File: config.mk
export PLATFORM = asap7
export DESIGN_NAME = bones_mem_arbiter
export DESIGN_NICKNAME = d
export VERILOG_FILES = /design/src/rtl/bones_mem_pkg.sv /design/src/rtl/bones_rr_arb2.sv /design/src/rtl/bones_mem_arbiter.sv
export SDC_FILE = /design/constraint.sdc
export NUM_CORES = 1
export LEC_CHECK = 0
export BUFFER_PORTS_ARGS = -buffer_cell BUFx3_ASAP7_75t_R
export CORE_MARGIN = 2
export CORE_UTILIZATION = 50
export CORNER = TC
export CTS_CLUSTER_DIAMETER = 20
export DETAILED_ROUTE_END_ITERATION = 7
export PLACE_DENSITY = 0.81
export REMOVE_ABC_BUFFERS = 1
export SLEW_MARGIN = 20
export SYNTH_ARGS = -nofsm -noshare
export SYNTH_HDL_FRONTEND = slang
export SYNTH_SLANG_ARGS = --single-unit
File: constraint.sdc
# times in ps, capacitances in fF
create_clock -name clk_i -period 590 [get_ports clk_i]
set_clock_uncertainty 5 [all_clocks]
set_input_delay 88.5 -clock clk_i [delete_from_list [all_inputs] [get_ports clk_i]]
set_output_delay 88.5 -clock clk_i [all_outputs]
set_load 10 [all_outputs]
File: src/rtl/bones_mem_pkg.sv
// Shared types and constants for the AtomBones imem/dmem-to-single-port memory arbiter.
package bones_mem_pkg;

   localparam int unsigned DATA_W = 32;
   localparam int unsigned SEL_W  = 4;
   localparam int unsigned CNT_W  = 3;

   localparam logic [SEL_W-1:0] SEL_WORD = 4'hF;

   typedef enum logic [1:0] {
      IDLE  = 2'd0,
      ISSUE = 2'd1,
      WAIT  = 2'd2,
      ACK   = 2'd3
   } state_e;

   typedef enum logic {
      GNT_IMEM = 1'b0,
      GNT_DMEM = 1'b1
   } gnt_e;

   // Registered memory request payload (address kept separate: its width is a parameter).
   typedef struct packed {
      logic [DATA_W-1:0] data;
      logic [SEL_W-1:0]  sel;
      logic              we;
   } mem_req_t;

endpackage

File: src/rtl/bones_rr_arb2.sv
// Combinational 2-way round-robin grant between imem and dmem requests.
module bones_rr_arb2
   import bones_mem_pkg::*;
(
   input  logic imem_req_i,
   input  logic dmem_req_i,
   input  gnt_e last_grant_i,
   output logic gnt_any_c_o,
   output gnt_e gnt_port_c_o,
   output logic upd_last_c_o
);

   // Only a contended grant rotates the priority pointer.
   always_comb begin
      gnt_any_c_o   = imem_req_i | dmem_req_i;
      upd_last_c_o  = imem_req_i & dmem_req_i;
      gnt_port_c_o  = GNT_IMEM;
      if (imem_req_i && dmem_req_i) begin
         gnt_port_c_o = (last_grant_i == GNT_IMEM) ? GNT_DMEM : GNT_IMEM;
      end else if (dmem_req_i) begin
         gnt_port_c_o = GNT_DMEM;
      end
   end

endmodule

File: src/rtl/bones_mem_arbiter.sv
// Merges AtomBones imem/dmem valid/ack ports onto one single-port fixed-latency memory,
// one transaction at a time with round-robin arbitration.
module bones_mem_arbiter
   import bones_mem_pkg::*;
#(
   parameter int unsigned MEM_LATENCY = 1,
   parameter int unsigned ADDR_W      = 32
) (
   input  logic                clk_i,
   input  logic                rst_i,
   input  logic [31:0]         imem_addr_i,
   input  logic                imem_valid_i,
   output logic [DATA_W-1:0]   imem_data_o,
   output logic                imem_ack_o,
   input  logic [31:0]         dmem_addr_i,
   input  logic [DATA_W-1:0]   dmem_data_i,
   input  logic [SEL_W-1:0]    dmem_sel_i,
   input  logic                dmem_we_i,
   input  logic                dmem_valid_i,
   output logic [DATA_W-1:0]   dmem_data_o,
   output logic                dmem_ack_o,
   output logic [ADDR_W-1:0]   mem_addr_o,
   output logic [DATA_W-1:0]   mem_data_o,
   output logic [SEL_W-1:0]    mem_sel_o,
   output logic                mem_we_o,
   output logic                mem_en_o,
   input  logic [DATA_W-1:0]   mem_data_i
);

   state_e            state_q, state_d;
   gnt_e              gnt_q, gnt_d;
   gnt_e              last_q, last_d;
   logic [CNT_W-1:0]  cnt_q, cnt_d;
   logic [ADDR_W-1:0] addr_q, addr_d;
   mem_req_t          req_q, req_d;
   logic              en_q, en_d;
   logic [DATA_W-1:0] irdata_q, irdata_d;
   logic [DATA_W-1:0] drdata_q, drdata_d;
   logic              iack_q, iack_d;
   logic              dack_q, dack_d;

   logic              gnt_any_c;
   gnt_e              gnt_port_c;
   logic              upd_last_c;

   bones_rr_arb2 u_arb (
      .imem_req_i    (imem_valid_i),
      .dmem_req_i    (dmem_valid_i),
      .last_grant_i  (last_q),
      .gnt_any_c_o   (gnt_any_c),
      .gnt_port_c_o  (gnt_port_c),
      .upd_last_c_o  (upd_last_c)
   );

   // Next-state and registered-output logic; strobes and acks default low.
   always_comb begin
      state_d  = state_q;
      gnt_d    = gnt_q;
      last_d   = last_q;
      cnt_d    = cnt_q;
      addr_d   = addr_q;
      req_d    = req_q;
      en_d     = 1'b0;
      irdata_d = irdata_q;
      drdata_d = drdata_q;
      iack_d   = 1'b0;
      dack_d   = 1'b0;

      unique case (state_q)
         IDLE: begin
            if (gnt_any_c) begin
               gnt_d   = gnt_port_c;
               en_d    = 1'b1;
               state_d = ISSUE;
               if (upd_last_c) begin
                  last_d = gnt_port_c;
               end
               if (gnt_port_c == GNT_DMEM) begin
                  addr_d = ADDR_W'(dmem_addr_i);
                  req_d  = '{data: dmem_data_i, sel: dmem_sel_i, we: dmem_we_i};
               end else begin
                  addr_d = ADDR_W'(imem_addr_i);
                  req_d  = '{data: '0, sel: SEL_WORD, we: 1'b0};
               end
            end
         end
         ISSUE: begin
            cnt_d   = CNT_W'(MEM_LATENCY);
            state_d = WAIT;
         end
         WAIT: begin
            cnt_d = cnt_q - CNT_W'(1);
            // Read data is valid in the cycle the counter shows 1.
            if (cnt_q == CNT_W'(1)) begin
               state_d = ACK;
               if (gnt_q == GNT_DMEM) begin
                  drdata_d = mem_data_i;
                  dack_d   = 1'b1;
               end else begin
                  irdata_d = mem_data_i;
                  iack_d   = 1'b1;
               end
            end
         end
         ACK: begin
            state_d = IDLE;
         end
      endcase
   end

   always_ff @(posedge clk_i) begin
      if (rst_i) begin
         state_q  <= IDLE;
         gnt_q    <= GNT_IMEM;
         last_q   <= GNT_IMEM;
         cnt_q    <= '0;
         addr_q   <= '0;
         req_q    <= '0;
         en_q     <= 1'b0;
         irdata_q <= '0;
         drdata_q <= '0;
         iack_q   <= 1'b0;
         dack_q   <= 1'b0;
      end else begin
         state_q  <= state_d;
         gnt_q    <= gnt_d;
         last_q   <= last_d;
         cnt_q    <= cnt_d;
         addr_q   <= addr_d;
         req_q    <= req_d;
         en_q     <= en_d;
         irdata_q <= irdata_d;
         drdata_q <= drdata_d;
         iack_q   <= iack_d;
         dack_q   <= dack_d;
      end
   end

   assign imem_data_o = irdata_q;
   assign imem_ack_o  = iack_q;
   assign dmem_data_o = drdata_q;
   assign dmem_ack_o  = dack_q;
   assign mem_addr_o  = addr_q;
   assign mem_data_o  = req_q.data;
   assign mem_sel_o   = req_q.sel;
   assign mem_we_o    = req_q.we;
   assign mem_en_o    = en_q;

endmodule

Word level (Yosys, flattened, before mapping):

Cells that the tools add are included.

* register bits: 143
* bits in latches: 0
* RAM bits: 0
* memory bits (read-only): 0
* bits of input ports: 137
* output and inout bits: 136
* logic and storage cells: 48
* memories kept: 0

* add/sub/neg operators: 1
* multipliers: 0
* divide/modulo/power cells: 0
* $lt $le $gt $ge: 0
* equal/unequal tests: 6
* shifts and indexed selects: 0
* multiplexer cells: 12
* bitwise gates (word level): 6
* reduce and logical (&&, ||, !) cells: 10

Operators by type and width (number)
* $mux 37: 1
* $mux 32: 1
* $reduce_and 3->1: 3
* $pmux 2 s4: 1
* $mux 1: 6
* $pmux 3 s2: 1
* $eq 2x2->1 const B: 2
* $mux 2: 2
* $ne 2x2->1 const B: 2
* $not 1->1: 4
* $reduce_and 2->1: 2
* $eq 3x1->1 const B: 1
* $reduce_or 3->1: 1
* $sub 3x1->3 const B: 1
* $eq 2x1->1 const B: 1
* $logic_not 2->1: 1
* $reduce_bool 2->1: 1
* $reduce_or 2->1: 1
* $and 1x1->1: 1
* $logic_and 1x1->1: 1
* $or 1x1->1: 1

Logic depth before layout (Yosys ltp):

Gate-level depths: netlist (run 1).

* depth after elaboration: 3
* gate-level depth with buffers: 7
* depth with buffers taken out: 4

By module:

From an unflattened synthesis (run 1), not the netlist that was laid out.

* cells, all modules: 752
* area total of the unflattened synthesis: 92.044 sq um

Modules (own cells, without submodules)
* bones_mem_arbiter: times used 1, cells an instance 748, area each 91.694 sq um, seq. area each 41.699 sq um
* bones_rr_arb2: times used 1, cells an instance 4, area each 0.350 sq um, seq. area each 0.000 sq um

Worst setup path before layout (run 1):

Ideal clock, no wire load.

* path type: register to register
* start: register state_q[1]
* end: register irdata_q[13], in the netlist imem_data_o[13]
* setup time: 20.1 ps
* data arrival time: 228.4 ps
* data required time: 564.9 ps
* setup slack: 336.5 ps
* cell stages (with the launch flop): 7
* buffers on the path: 2
* clock period less this slack: 253.5 ps
* cell sequence: DFFHQNx1 -> INVx4 -> AND5x2 -> BUFx6f -> BUFx4f -> AO21x1 -> OA211x2

* word-level cells in the longest chain between the ends: 2

RTL lines
* start, declared: line bones_mem_arbiter.sv:30 `state_e state_q, state_d;`
* start signal, assigned: line bones_mem_arbiter.sv:125 `state_q <= state_d;`
* $eq 2x2->1: line bones_mem_arbiter.sv:69 `unique case (state_q)`
* $reduce_and 3->1 (no line)
* end signal, assigned: line bones_mem_arbiter.sv:132 `irdata_q <= irdata_d;`
* end, declared: line bones_mem_arbiter.sv:37 `logic [DATA_W-1:0] irdata_q, irdata_d;`

Every way passes these cells.
A chain may end at the register's enable or synchronous reset.

Worst setup path after layout (run 1):

* start: register state_q[0]
* end: register req_q, in the netlist mem_data_o[13]

* word-level cells in the longest chain between the ends: 2

RTL lines
* $logic_not 2->1: line bones_mem_arbiter.sv:69
* $reduce_and 2->1 (no line)
* end signal, assigned: line bones_mem_arbiter.sv:130 `req_q <= req_d;`
* end, declared: line bones_mem_arbiter.sv:35 `mem_req_t req_q, req_d;`

Every way passes these cells.

==> reports/metrics.json, run 1 <==
{
  "sta": {
    "unrepaired_setup_endpoints_after_global_routing": "no",
    "hold_viol_final": 0,
    "layout_worst_path_cycle_share_pct": 63.00,
    "finalSetupTns_ps": 0,
    "maxSlewHeadroom_pct": 30.27,
    "number_of_max_slew_violations_in_the_final_report": 0,
    "final_period_minus_worst_setup_slack_ps": 371.7,
    "timing_worst_slew_pin_value_ps": 223.1,
    "finalSetupViolCount": 0,
    "timing.fmax_mhz": 2690
  },
  "global_routing": {
    "grt_pass1_vias": 6795,
    "globalRouteTotalUtil_pct": 9.480,
    "grt_pass1_wl_um": 3697,
    "grt_max_degree": 109,
    "gr-total-overflow": 0
  },
  "setup_path": {
    "critical_path_arrival_ps": 435,
    "critical-path-top-cell-by-count": "OA21x2_ASAP7_75t_R",
    "timing.critical_path.max_delay_family": "compound AO/OA/AOI/OAI gates",
    "worst_setup_path_category": "flop to flop",
    "regToRegEndpoint": "mem_data_o[13]$_SDFFE_PP0P_",
    "regToRegStartpoint": "state_q[0]$_SDFFE_PP0P_",
    "cp-end-kind": "flop",
    "setup.reg_to_reg.worst_slack_ps": 218,
    "slowest_delay_ps": 91,
    "critical_path_peak_fanout": 48,
    "worstPathCellList": "AND2x4 > OA21x2 > BUFx3 > AND3x1 > OA21x2",
    "worstRegToRegCells": 5,
    "cp.buffers_inverters": 1,
    "timing.critical_path.required_ps": 654,
    "worst_path_max_delay_cell": "DFFHQNx1_ASAP7_75t_R",
    "crit_path_start_kind": "flop"
  },
  "finish": {
    "design.final.nets": 1126,
    "stdcell_area_um2": 122.2,
    "area.growth.synth_to_final_pct": 31.77,
    "mostFrequentLayoutCell": "BUFx3_ASAP7_75t_R",
    "n_antenna_cell": 0,
    "drive_above_1_share_pct": 56.69,
    "mostFrequentLayoutCells": "277 x BUFx3_ASAP7_75t_R, 143 x DFFHQNx1_ASAP7_75t_R, 141 x INVx1_ASAP7_75t_R",
    "n_fill_cell": 940
  },
  "floorplanning": {
    "die-area_um2": 310.4,
    "i_o_pins": 273,
    "placeableCoreArea_um2": 179.3,
    "effective_utilization_at_floorplan_pct": 51.70,
    "die_width_um": 17.62,
    "std_cell_rows": 49,
    "fp.dieH_um": 17.62
  },
  "synth": {
    "synth_cell_types": 24,
    "ys.warnings.count": 1,
    "mappedNetlistArea_um2": 92.71,
    "yosys-top-cells-area": "DFFHQNx1_ASAP7_75t_R 45%, OA21x2_ASAP7_75t_R 12%, AO21x1_ASAP7_75t_R 9.2%",
    "seq_area_frac_synth_pct": 44.98,
    "synth_top_area_share_pct": 44.98,
    "yosys_register_bits": 143,
    "post_synth.cell_area_avg_um2": 0.1239,
    "cells_after_synthesis": 748,
    "yosys.area.top_type": "DFFHQNx1_ASAP7_75t_R"
  },
  "placed_design": {
    "dpl.hpwl_um": 1845,
    "dpl_cell_area_um2": 115.0,
    "gp_congestion": 0.5848,
    "port_buffers": 272
  },
  "clock_tree": {
    "cts_made_buffers": 17,
    "cts_clock_pin_slew_for_the_worst_setup_and_hold_paths_ps": 15,
    "skew_pair_late_insertion_delay_ps": 83,
    "post-cts-setup-buffers": 0,
    "clock-root-buffer": "BUFx4_ASAP7_75t_R",
    "postCtsResizedCells": 0,
    "numClockSinks": 143,
    "cts-root-to-sink-buffers": 2,
    "hold_buffers": 0,
    "cts_tree": "done",
    "cts_max_level": 4
  },
  "hold_path": {
    "hold_path.startpoint": "rst_i",
    "class_of_the_most_critical_hold_timing_path": "input port to flop",
    "hold-path-cell-count": 2,
    "holdPathEnd": "gnt_q$_SDFFE_PP0P_"
  },
  "power_and_ir_drop": {
    "totalPowerFinal_uw": 949.1,
    "cell_internal_pwr_uw": 657.8,
    "seq_power_share_pct": 35.5,
    "switching_power_uw": 291.2,
    "sw_frac_of_total_pct": 30.68,
    "power.share.combinational_pct": 29.0,
    "p_clk_share_pct": 35.5,
    "leakagePower_nw": 133.5,
    "powerDensity_nw_per_um2": 7769,
    "worst_ir_drop_vdd_v": 0.002717
  },
  "run_status": {
    "outcome": "finished clean"
  },
  "detailed_routing": {
    "post-route-drc-count": 0,
    "drt-wirelength-per-cell_um": 2.250,
    "via_per_inst": 6.557,
    "totalWireLength_um": 2475,
    "detail_route.iter0.violations": 228,
    "number_of_routed_nets_with_antenna_violations": 0,
    "routed-via-count": 7213,
    "first_pass_iters": 4
  },
  "flow_run": {
    "drv.max_cap_violation_count": 0
  }
}
## state kept, by name, indices dropped and copies added (netlist names)
| signal | count |
|---|---|
| cnt_q | 3 |
| dmem_ack_o | 1 |
| dmem_data_o | 32 |
| gnt_q | 1 |
| imem_ack_o | 1 |
| imem_data_o | 32 |
| last_q | 1 |
| mem_addr_o | 32 |
| mem_data_o | 32 |
| mem_en_o | 1 |
| mem_sel_o | 4 |
| mem_we_o | 1 |
| state_q | 2 |
## power by group through the flow
| stage | combinational (mW) | clock, mW | sequential, mW |
|---|---|---|---|
| global route | 0.285 | 0.349 | 0.338 |
| floorplan | 0.202 | 0 | 0.347 |
| detailed placement | 0.275 | 0 | 0.346 |
| global placement | 0.273 | 0 | 0.346 |
| CTS | 0.276 | 0.340 | 0.337 |
| finish | 0.275 | 0.337 | 0.337 |
## logic make-up (layout without fill, tap and decap cells)
family / Yosys count / after routing / synth area share [%]
buf+inv: 205 / 459 / 12.66
compound gates: 277 / 277 / 30.07
flops: 143 / 143 / 44.98
simple gates: 120 / 120 / 11.78
xor+xnor: 3 / 3 / 0.5189
## worst max path at each step
stage / from / endpoint / cells past startpoint
after floorplan: rst_i / mem_sel_o[0]$_SDFFE_PP0P_ / 3
after global placement: dmem_valid_i / mem_data_o[13]$_SDFFE_PP0P_ / 6
after detailed placement: imem_valid_i / mem_data_o[3]$_SDFFE_PP0P_ / 5
after CTS: state_q[0]$_SDFFE_PP0P_ / mem_data_o[13]$_SDFFE_PP0P_ / 5
after global routing: state_q[0]$_SDFFE_PP0P_ / mem_data_o[7]$_SDFFE_PP0P_ / 5
final: state_q[0]$_SDFFE_PP0P_ / mem_data_o[13]$_SDFFE_PP0P_ / 5
## Yosys cell counts
master	count
AND5x2_ASAP7_75t_R	1
XOR2x2_ASAP7_75t_R	2
OA211x2_ASAP7_75t_R	66
INVx4_ASAP7_75t_R	1
BUFx4f_ASAP7_75t_R	2
AND2x4_ASAP7_75t_R	1
OR3x1_ASAP7_75t_R	2
BUFx3_ASAP7_75t_R	13
NAND2x2_ASAP7_75t_R	2
XNOR2x2_ASAP7_75t_R	1
INVx2_ASAP7_75t_R	1
AND2x2_ASAP7_75t_R	69
AND4x1_ASAP7_75t_R	3
AOI21x1_ASAP7_75t_R	3
AND3x1_ASAP7_75t_R	38
DFFHQNx1_ASAP7_75t_R	143
AO21x1_ASAP7_75t_R	98
BUFx2_ASAP7_75t_R	37
NAND2x1_ASAP7_75t_R	2
NOR2x1_ASAP7_75t_R	2
BUFx6f_ASAP7_75t_R	9
OA21x2_ASAP7_75t_R	108
INVx1_ASAP7_75t_R	142
OAI21x1_ASAP7_75t_R	2
## through the flow
step | utilization (%) | setup WS [ps] | hold WS, ps | instances
final | 68.13 | 218.3 | 14.48 | 1100
after CTS | 67.77 | 226.2 | 11.67 | 1098
after detailed placement | 64.15 | 223.2 | 76.39 | 1066
after global placement | 63.99 | 222.1 | 76.40 | 1064
after floorplan | - | 107.5 | 71.05 | 687
after global routing | 68.13 | 202.2 | 9.016 | 1100
## area by class of cell
cell class                 instances  area (um2)  share of cell area (%)
multi-input combinational        400       39.28                   32.15
clock inverter                     6      0.5686                  0.4654
clock buffer                      26       5.919                   4.845
sequential                       143       41.70                   34.13
timing repair buffer             283       25.46                   20.84
inverter                         144       6.386                   5.227
tap                               98       2.858                   2.339
## layer usage
metal | global-route usage (%) | up-vias | routed length, um
M7 | 0 | - | 0
M6 | 0 | 0 | 0
M5 | 3.611 | 2 | 156
M4 | 10.18 | 132 | 538
M3 | 14.56 | 557 | 904
M2 | 19.33 | 3598 | 875
M1 | - | 2924 | -
No activity file was read; power rests on OpenSTA's default activity.
==> inputs of run 2 (changes only) <==
Settings changed: CORE_UTILIZATION 50 to 46, PLACE_DENSITY 0.81 to 0.78.
Clock period 590 ps to 320 ps, I/O delays scaled along.
==> run 2 against run 1 <==
Setup slack lost 180 ps. Die area grew 6.7%. Design area grew 8.4%. Via count grew 13%. Critical endpoint is now dmem_data_o[27]$_SDFFE_PP0P_.
==> reports/metrics.json, run 2 (synthesized netlist as in run 1, its figures left out) <==
{
  "setup_path": {
    "critical_path_peak_fanout": {"value": 40, "change": "-17%"},
    "timing.critical_path.required": {"value": 383, "unit": "ps", "change": "-271 ps"},
    "crit_start": "state_q[1]$_SDFFE_PP0P_",
    "critical_path_arrival": {"value": 345, "unit": "ps", "change": "-90 ps"},
    "cp-end-kind": "flop",
    "crit_path_start_kind": "flop",
    "worst_setup_path_category": "flop to flop",
    "slowest_delay": {"value": 80, "unit": "ps", "change": "-10 ps"},
    "worstPathCellList": "INVx4 > AND5x2 > BUFx6f > AO21x1 > OA211x2",
    "worst_path_max_delay_cell": "DFFHQNx1_ASAP7_75t_R",
    "regToRegStartpoint": "state_q[1]$_SDFFE_PP0P_",
    "cp.buffers_inverters": {"value": 2, "change": "+1"},
    "timing.critical_path.max_delay_family": "flip-flops"
  },
  "global_routing": {
    "grt_max_degree": {"value": 67, "change": "-39%"},
    "globalRouteTotalUtil": {"value": 9.633, "unit": "%", "change": "+0.15 points"},
    "grt_pass1_wl": {"value": 4040, "unit": "um", "change": "+9.3%"},
    "grt_pass1_vias": {"value": 7459, "change": "+9.8%"},
    "gr-total-overflow": {"value": 0, "change": "unchanged"}
  },
  "sta": {
    "hold_viol_final": {"value": 0, "change": "unchanged"},
    "finalSetupTns": {"value": 0, "unit": "ps", "change": "unchanged"},
    "finalSetupViolCount": {"value": 0, "change": "unchanged"},
    "timing.fmax": {"value": 3537, "unit": "MHz", "change": "+31%"},
    "postLayoutSetupSlackWorst": {"value": 37.24, "unit": "ps", "change": "-181.1 ps"},
    "maxSlewHeadroom": {"value": 54.58, "unit": "%", "change": "+24 points"},
    "unrepaired_setup_endpoints_after_global_routing": "no",
    "timing_worst_slew_pin_value": {"value": 145.3, "unit": "ps", "change": "-77.81 ps"},
    "final_period_minus_worst_setup_slack": {"value": 282.8, "unit": "ps", "change": "-88.93 ps"},
    "layout_worst_path_cycle_share": {"value": 88.36, "unit": "%", "change": "+25 points"},
    "number_of_max_slew_violations_in_the_final_report": {"value": 0, "change": "unchanged"}
  },
  "placed_design": {
    "dpl.cell_count": {"value": 1076, "change": "+0.94%"},
    "dpl_cell_area": {"value": 115.8, "unit": "um2", "change": "+0.66%"},
    "dpl_worst_slack": {"value": 43.58, "unit": "ps", "change": "-179.6 ps"},
    "dpl.hpwl": {"value": 1874, "unit": "um", "change": "+1.6%"},
    "gp_congestion": {"value": 0.5785, "change": "-1.1%"},
    "port_buffers": {"value": 272, "change": "unchanged"}
  },
  "floorplanning": {
    "i_o_pins": {"value": 273, "change": "unchanged"},
    "fp.dieH": {"value": 18.20, "unit": "um", "change": "+3.3%"},
    "std_cell_rows": {"value": 51, "change": "+4.1%"},
    "effective_utilization_at_floorplan": {"value": 47.77, "unit": "%", "change": "-3.9 points"},
    "die_width": {"value": 18.20, "unit": "um", "change": "+3.3%"},
    "placeableCoreArea": {"value": 194.1, "unit": "um2", "change": "+8.2%"},
    "die-area": {"value": 331.1, "unit": "um2", "change": "+6.7%"}
  },
  "detailed_routing": {
    "detail_route.iter0.violations": {"value": 202, "change": "-11%"},
    "route.m3.wl": {"value": 1090, "unit": "um", "change": "+21%"},
    "drt-wirelength-per-cell": {"value": 2.172, "unit": "um", "change": "-3.5%"},
    "via_per_inst": {"value": 6.524, "change": "-0.50%"},
    "first_pass_iters": {"value": 4, "change": "unchanged"},
    "post-route-drc-count": {"value": 0, "change": "unchanged"},
    "m4_wirelength": {"value": 526, "unit": "um", "change": "-2.2%"},
    "totalWireLength": {"value": 2708, "unit": "um", "change": "+9.4%"},
    "routed-via-count": {"value": 8136, "change": "+13%"},
    "drt-m2-wl": {"value": 969, "unit": "um", "change": "+11%"},
    "number_of_routed_nets_with_antenna_violations": {"value": 0, "change": "unchanged"}
  },
  "hold_path": {
    "class_of_the_most_critical_hold_timing_path": "input port to flop",
    "hold_path.startpoint": "rst_i"
  },
  "finish": {
    "n_antenna_cell": {"value": 0, "change": "unchanged"},
    "multi_input_area": {"value": 39.28, "unit": "um2", "change": "unchanged"},
    "final-seq-area": {"value": 41.70, "unit": "um2", "change": "unchanged"},
    "stdcell_area": {"value": 132.5, "unit": "um2", "change": "+8.4%"},
    "design.final.nets": {"value": 1269, "change": "+13%"},
    "drive_above_1_share": {"value": 62.10, "unit": "%", "change": "+5.4 points"},
    "mostFrequentLayoutCells": "281 x BUFx3_ASAP7_75t_R, 143 x DFFHQNx1_ASAP7_75t_R, 141 x INVx1_ASAP7_75t_R",
    "area.growth.synth_to_final_pct": 42.87,
    "instances_no_fill": {"value": 1247, "change": "+13%"},
    "n_fill_cell": {"value": 908, "change": "-3.4%"},
    "mostFrequentLayoutCell": "BUFx3_ASAP7_75t_R"
  },
  "clock_tree": {
    "clock-root-buffer": "BUFx4_ASAP7_75t_R",
    "cts-root-to-sink-buffers": {"value": 2, "change": "unchanged"},
    "cts_tree": "done",
    "cts_made_buffers": {"value": 17, "change": "unchanged"},
    "skew_pair_late_insertion_delay": {"value": 86, "unit": "ps", "change": "+4 ps"},
    "post-cts-setup-buffers": {"value": 0, "change": "unchanged"},
    "numClockSinks": {"value": 143, "change": "unchanged"},
    "postCtsResizedCells": {"value": 0, "change": "unchanged"},
    "cts_max_level": {"value": 4, "change": "unchanged"},
    "cts_clock_pin_slew_for_the_worst_setup_and_hold_paths": {"value": 17, "unit": "ps", "change": "+2 ps"}
  },
  "flow_run": {
    "drv.max_cap_violation_count": {"value": 0, "change": "unchanged"}
  },
  "run_status": {
    "outcome": "finished clean"
  },
  "power_and_ir_drop": {
    "worst_ir_drop_vdd": {"value": 0.004721, "unit": "V", "change": "+74%"},
    "leakagePower": {"value": 142.6, "unit": "nW", "change": "+6.8%"},
    "powerDensity": {"value": 13260, "unit": "nW/um2", "change": "+71%"}
  }
}
## run 2: cell types whose count changed in the layout (fill, tap and decap cells not counted), moves of 2 or more
cell                      delta
BUFx24_ASAP7_75t_R           -2
BUFx6f_ASAP7_75t_R           +2
CKINVDCx5p33_ASAP7_75t_R     +2
BUFx16f_ASAP7_75t_R          -2
BUFx2_ASAP7_75t_R          +139
BUFx3_ASAP7_75t_R            +4
## run 2: per-stage QoR
stage	total power [mW]	hold WS, ps	util (%)
CTS	1.757	0.8221	68.18
global placement	1.148	60.48	59.66
global route	1.797	1.078	68.25
floorplan	1.013	37.71	-
detailed placement	1.150	60.72	59.66
finish	1.757	5.705	68.25
## run 2: worst paths after layout
path	endpoint	slack, ps	cells after the start
setup / recovery	dmem_data_o[27]$_SDFFE_PP0P_	37	5
setup reg to reg	dmem_data_o[27]$_SDFFE_PP0P_	37	5
hold / removal	cnt_q[2]$_SDFFE_PP0P_	6	4
hold reg to reg	cnt_q[2]$_SDFFE_PP0P_	77	2
## run 2: power breakdown
group / leakage, nW / switching (mW) / internal, mW / total [mW]
clock network: 8.68 / 0.238 / 0.341 / 0.579
registers: 31.8 / 0.0181 / 0.602 / 0.621
logic: 102 / 0.316 / 0.241 / 0.558
total: 143 / 0.572 / 1.18 / 1.76
## run 2: timing repair
| action | CTS | global route |
|---|---|---|
| hold endpoints to repair | 136 | 2 |
| setup endpoints to repair | 0 | 0 |
| hold buffers | 137 | 2 |
## run 2: per-layer routing
metal / global-route usage (%) / part of all wire, % / up-vias
M7: 0 / 0 / -
M6: 0 / 0 / 0
M5: 2.885 / 4.4 / 2
M4: 8.104 / 19 / 121
M3: 16.41 / 40 / 701
M2: 20.43 / 36 / 4102
M1: - / - / 3210
## run 2: area by class of cell
type / count / area share, %
well taps: 102 / 2.245
multi-input cells: 400 / 29.65
repair buffers: 426 / 26.87
clock buffers: 23 / 3.720
clock inverters: 9 / 1.211
inverters: 144 / 4.821
flip-flops and latches: 143 / 31.48
## run 2: worst register-to-register path: cells and delay by family, from the launching register on
family / cells / stage delay [ps]
compound gates: 2 / 73
buf+inv: 2 / 59
flops: 1 / 80
simple gates: 1 / 48
==> inputs of run 3 (changes only) <==
Settings changed: ABC_AREA set to 1, CORE_UTILIZATION 46 to 47, PLACE_DENSITY 0.78 to 0.79, SYNTH_HIERARCHICAL set to 1, SYNTH_MINIMUM_KEEP_SIZE set to 0.
==> run 3 against run 2 <==
Non-clock buffer count is 19 higher. Clock power down 3%. Setup slack gained 6.1 ps. Combinational power is 17% higher. Cell count rose by 6.7%. Worst hold slack got worse by 1.5 ps. Register-to-register slack better by 6 ps. Synthesized area is 9.1% higher. Sequential share of layout area is 2.1 points lower. Fmax increased by 2.2%. Flip-flop and latch count unchanged. Critical path type unchanged.
==> reports/metrics.json, run 3 <==
{
  "sta": {
    "postLayoutSetupSlackWorst": {"value": 43.39, "unit": "ps", "change": "+6.146 ps"},
    "maxSlewHeadroom": {"value": 40.92, "unit": "%", "change": "-14 points"},
    "layout_worst_path_cycle_share": {"value": 86.44, "unit": "%", "change": "-1.9 points"},
    "hold_viol_final": {"value": 0, "change": "unchanged"},
    "finalSetupTns": {"value": 0, "unit": "ps", "change": "unchanged"},
    "number_of_max_slew_violations_in_the_final_report": {"value": 0, "change": "unchanged"},
    "finalSetupViolCount": {"value": 0, "change": "unchanged"},
    "fin_hold_ws": {"value": 4.165, "unit": "ps", "change": "-1.540 ps"},
    "timing_worst_slew_pin_value": {"value": 189.1, "unit": "ps", "change": "+43.73 ps"},
    "timing.fmax": {"value": 3615, "unit": "MHz", "change": "+2.2%"},
    "unrepaired_setup_endpoints_after_global_routing": "no",
    "final_period_minus_worst_setup_slack": {"value": 276.6, "unit": "ps", "change": "-6.146 ps"}
  },
  "clock_tree": {
    "cts-root-to-sink-buffers": {"value": 2, "change": "unchanged"},
    "hold_buffers": {"value": 136, "change": "-0.73%"},
    "cts_max_level": {"value": 4, "change": "unchanged"},
    "skew_pair_late_insertion_delay": {"value": 83, "unit": "ps", "change": "-3 ps"},
    "numClockSinks": {"value": 143, "change": "unchanged"},
    "clock-root-buffer": "BUFx4_ASAP7_75t_R",
    "post-cts-setup-buffers": {"value": 0, "change": "unchanged"},
    "cts_clock_pin_slew_for_the_worst_setup_and_hold_paths": {"value": 16, "unit": "ps", "change": "about the same"},
    "cts_made_buffers": {"value": 17, "change": "unchanged"},
    "cts_tree": "done",
    "postCtsResizedCells": {"value": 0, "change": "unchanged"}
  },
  "global_routing": {
    "globalRouteTotalUtil": {"value": 8.933, "unit": "%", "change": "-0.70 points"},
    "grt_pass1_vias": {"value": 7596, "change": "+1.8%"},
    "gr-total-overflow": {"value": 0, "change": "unchanged"},
    "grt_max_degree": {"value": 66, "change": "-1.5%"},
    "grt_pass1_wl": {"value": 3962, "unit": "um", "change": "-1.9%"}
  },
  "placed_design": {
    "dpl_cell_area": {"value": 124.4, "unit": "um2", "change": "+7.5%"},
    "dpl.hpwl": {"value": 1898, "unit": "um", "change": "+1.3%"},
    "dpl_worst_slack": {"value": 59.45, "unit": "ps", "change": "+15.87 ps"},
    "gp_congestion": {"value": 0.5616, "change": "-2.9%"},
    "port_buffers": {"value": 272, "change": "unchanged"},
    "dpl.cell_count": {"value": 1145, "change": "+6.4%"}
  },
  "setup_path": {
    "critical_path_peak_fanout": {"value": 65, "change": "+63%"},
    "worst_path_max_delay_cell": "DFFHQNx1_ASAP7_75t_R",
    "critical_path_depth": {"value": 6, "change": "+1"},
    "worstRegToRegCells": {"value": 6, "change": "+1"},
    "timing.critical_path.max_delay_family": "simple AND/OR/NAND/NOR gates",
    "critical_path_arrival": {"value": 347, "unit": "ps", "change": "about the same"},
    "cp-end-kind": "flop",
    "crit_path_start_kind": "flop",
    "worstPathCellList": "INVx2 > NOR2x2 > NAND3x1 > BUFx6f > AND2x2 > NOR2x1",
    "worst_setup_path_category": "flop to flop",
    "cp.buffers_inverters": {"value": 2, "change": "unchanged"},
    "timing.critical_path.required": {"value": 390, "unit": "ps", "change": "+7 ps"},
    "slowest_delay": {"value": 62, "unit": "ps", "change": "-18 ps"}
  },
  "finish": {
    "instances_no_fill": {"value": 1331, "change": "+6.7%"},
    "design.final.nets": {"value": 1350, "change": "+6.4%"},
    "stdcell_area": {"value": 141.9, "unit": "um2", "change": "+7.1%"},
    "fin_util": {"value": 68.01, "unit": "%", "change": "-0.24 points"},
    "n_antenna_cell": {"value": 0, "change": "unchanged"},
    "mostFrequentLayoutCells": "280 x BUFx3_ASAP7_75t_R, 156 x BUFx2_ASAP7_75t_R, 143 x DFFHQNx1_ASAP7_75t_R",
    "n_fill_cell": {"value": 994, "change": "+9.5%"},
    "area.growth.synth_to_final_pct": 40.23,
    "mostFrequentLayoutCell": "BUFx3_ASAP7_75t_R",
    "drive_above_1_share": {"value": 53.55, "unit": "%", "change": "-8.5 points"}
  },
  "floorplanning": {
    "i_o_pins": {"value": 273, "change": "unchanged"},
    "std_cell_rows": {"value": 53, "change": "+3.9%"},
    "placeableCoreArea": {"value": 208.6, "unit": "um2", "change": "+7.5%"},
    "die_width": {"value": 18.67, "unit": "um", "change": "+2.6%"},
    "fp.dieH": {"value": 18.67, "unit": "um", "change": "+2.6%"},
    "effective_utilization_at_floorplan": {"value": 48.50, "unit": "%", "change": "+0.72 points"},
    "die-area": {"value": 348.6, "unit": "um2", "change": "+5.3%"}
  },
  "power_and_ir_drop": {
    "totalPowerFinal": {"value": 1.860, "unit": "mW", "change": "+5.9%"},
    "leakagePower": {"value": 141.1, "unit": "nW", "change": "-1.1%"},
    "worst_ir_drop_vdd": {"value": 0.004446, "unit": "V", "change": "-5.8%"},
    "powerDensity": {"value": 13110, "unit": "nW/um2", "change": "-1.2%"}
  },
  "synth": {
    "post_synth.cell_area_avg": {"value": 0.1259, "unit": "um2", "change": "+1.5%"},
    "synth_cell_types": {"value": 23, "change": "-4.2%"},
    "yosys_register_bits": {"value": 143, "change": "unchanged"},
    "cells_after_synthesis": {"value": 804, "change": "+7.5%"},
    "mappedNetlistArea": {"value": 101.2, "unit": "um2", "change": "+9.1%"},
    "synth_top_area_share": {"value": 41.21, "unit": "%", "change": "-3.8 points"},
    "synthTopCellsByCount": "143 x DFFHQNx1_ASAP7_75t_R, 142 x INVx1_ASAP7_75t_R, 100 x AND2x2_ASAP7_75t_R",
    "ys.warnings.count": {"value": 33, "change": "+32"},
    "seq_area_frac_synth": {"value": 41.21, "unit": "%", "change": "-3.8 points"},
    "yosysMostFrequentCell": "DFFHQNx1_ASAP7_75t_R",
    "yosys-top-cells-area": "DFFHQNx1_ASAP7_75t_R 41%, AND2x2_ASAP7_75t_R 8.6%, OAI21x1_ASAP7_75t_R 7.6%",
    "proportion_of_synthesized_flip_flops_having_asynchronous_set_or_reset": {"value": 0, "unit": "%", "change": "unchanged"},
    "ys.flop_type": "DFFHQNx1_ASAP7_75t_R",
    "yosys.area.top_type": "DFFHQNx1_ASAP7_75t_R"
  },
  "detailed_routing": {
    "routed-via-count": {"value": 7918, "change": "-2.7%"},
    "post-route-drc-count": {"value": 0, "change": "unchanged"},
    "detail_route.iter0.violations": {"value": 121, "change": "-40%"},
    "totalWireLength": {"value": 2640, "unit": "um", "change": "-2.5%"},
    "drt-wirelength-per-cell": {"value": 1.983, "unit": "um", "change": "-8.7%"},
    "via_per_inst": {"value": 5.949, "change": "-8.8%"},
    "first_pass_iters": {"value": 4, "change": "unchanged"},
    "number_of_routed_nets_with_antenna_violations": {"value": 0, "change": "unchanged"}
  },
  "flow_run": {
    "drv.max_cap_violation_count": {"value": 0, "change": "unchanged"}
  },
  "hold_path": {
    "hold-path-cell-count": {"value": 4, "change": "unchanged"},
    "class_of_the_most_critical_hold_timing_path": "input port to flop"
  },
  "run_status": {
    "outcome": "finished clean"
  }
}
==> run 3: cell count changes after synthesis, moves of 31 or more <==
cell                 previous run  this run
AND3x1_ASAP7_75t_R             38         2
AOI21x1_ASAP7_75t_R             3        37
AND2x2_ASAP7_75t_R             69       100
NAND3x1_ASAP7_75t_R             0        35
AO21x1_ASAP7_75t_R             98        34
NOR2x1_ASAP7_75t_R              2        70
OA211x2_ASAP7_75t_R            66         0
NAND2x1_ASAP7_75t_R             2        38
OA21x2_ASAP7_75t_R            108        73
OAI21x1_ASAP7_75t_R             2        66
==> run 3: report_power, final <==
part           leakage (nW)  switching (mW)  internal, mW
clock                  8.44           0.222         0.341
combinational           101           0.403         0.252
sequential             31.8          0.0210         0.622
==> run 3: cell families after synthesis <==
group / Yosys count / synth area share, %
AND/OR/NAND/NOR: 248 / 24.03
AO/OA/AOI/OAI: 211 / 22.35
buffers and inverters: 201 / 12.25
flip-flops: 143 / 41.21
XOR/XNOR: 1 / 0.1585
==> run 3: worst reg2reg max path, stage by stage (launching register included) <==
cell	delay, ps
DFFHQNx1_ASAP7_75t_R	62
INVx2_ASAP7_75t_R	18
NOR2x2_ASAP7_75t_R	19
NAND3x1_ASAP7_75t_R	27
BUFx6f_ASAP7_75t_R	37
AND2x2_ASAP7_75t_R	89
NOR2x1_ASAP7_75t_R	12
==> run 3: path summary, 6_finish.rpt <==
path,slack [ps],endpoint,startpoint
max reg2reg,43,dmem_data_o[9]$_SDFFE_PP0P_,state_q[0]$_SDFFE_PP0P_
max,43,dmem_data_o[9]$_SDFFE_PP0P_,state_q[0]$_SDFFE_PP0P_
min reg2reg,63,cnt_q[0]$_SDFFE_PP0P_,cnt_q[0]$_SDFFE_PP0P_
min,4,mem_data_o[3]$_SDFFE_PP0P_,dmem_data_i[3]
==> run 3: layer usage <==
metal  vias up  track usage, %  routed length, um
M3         539           15.06               1063
M4         123           7.020                459
M1        3290               -                  -
M7           -               0                  0
M5           0           3.279                132
M6           0               0                  0
M2        3966           19.11                985
==> run 3: area by class of cell <==
| class | count | area [um2] | area share [%] |
|---|---|---|---|
| Timing Repair Buffer | 445 | 37.37 | 26.34 |
| Multi-Input combinational cell | 460 | 47.09 | 33.19 |
| Clock buffer | 24 | 5.045 | 3.555 |
| Sequential cell | 143 | 41.70 | 29.39 |
| Inverter | 146 | 6.488 | 4.573 |
| Tap cell | 106 | 3.091 | 2.178 |
| Clock inverter | 7 | 1.108 | 0.7809 |
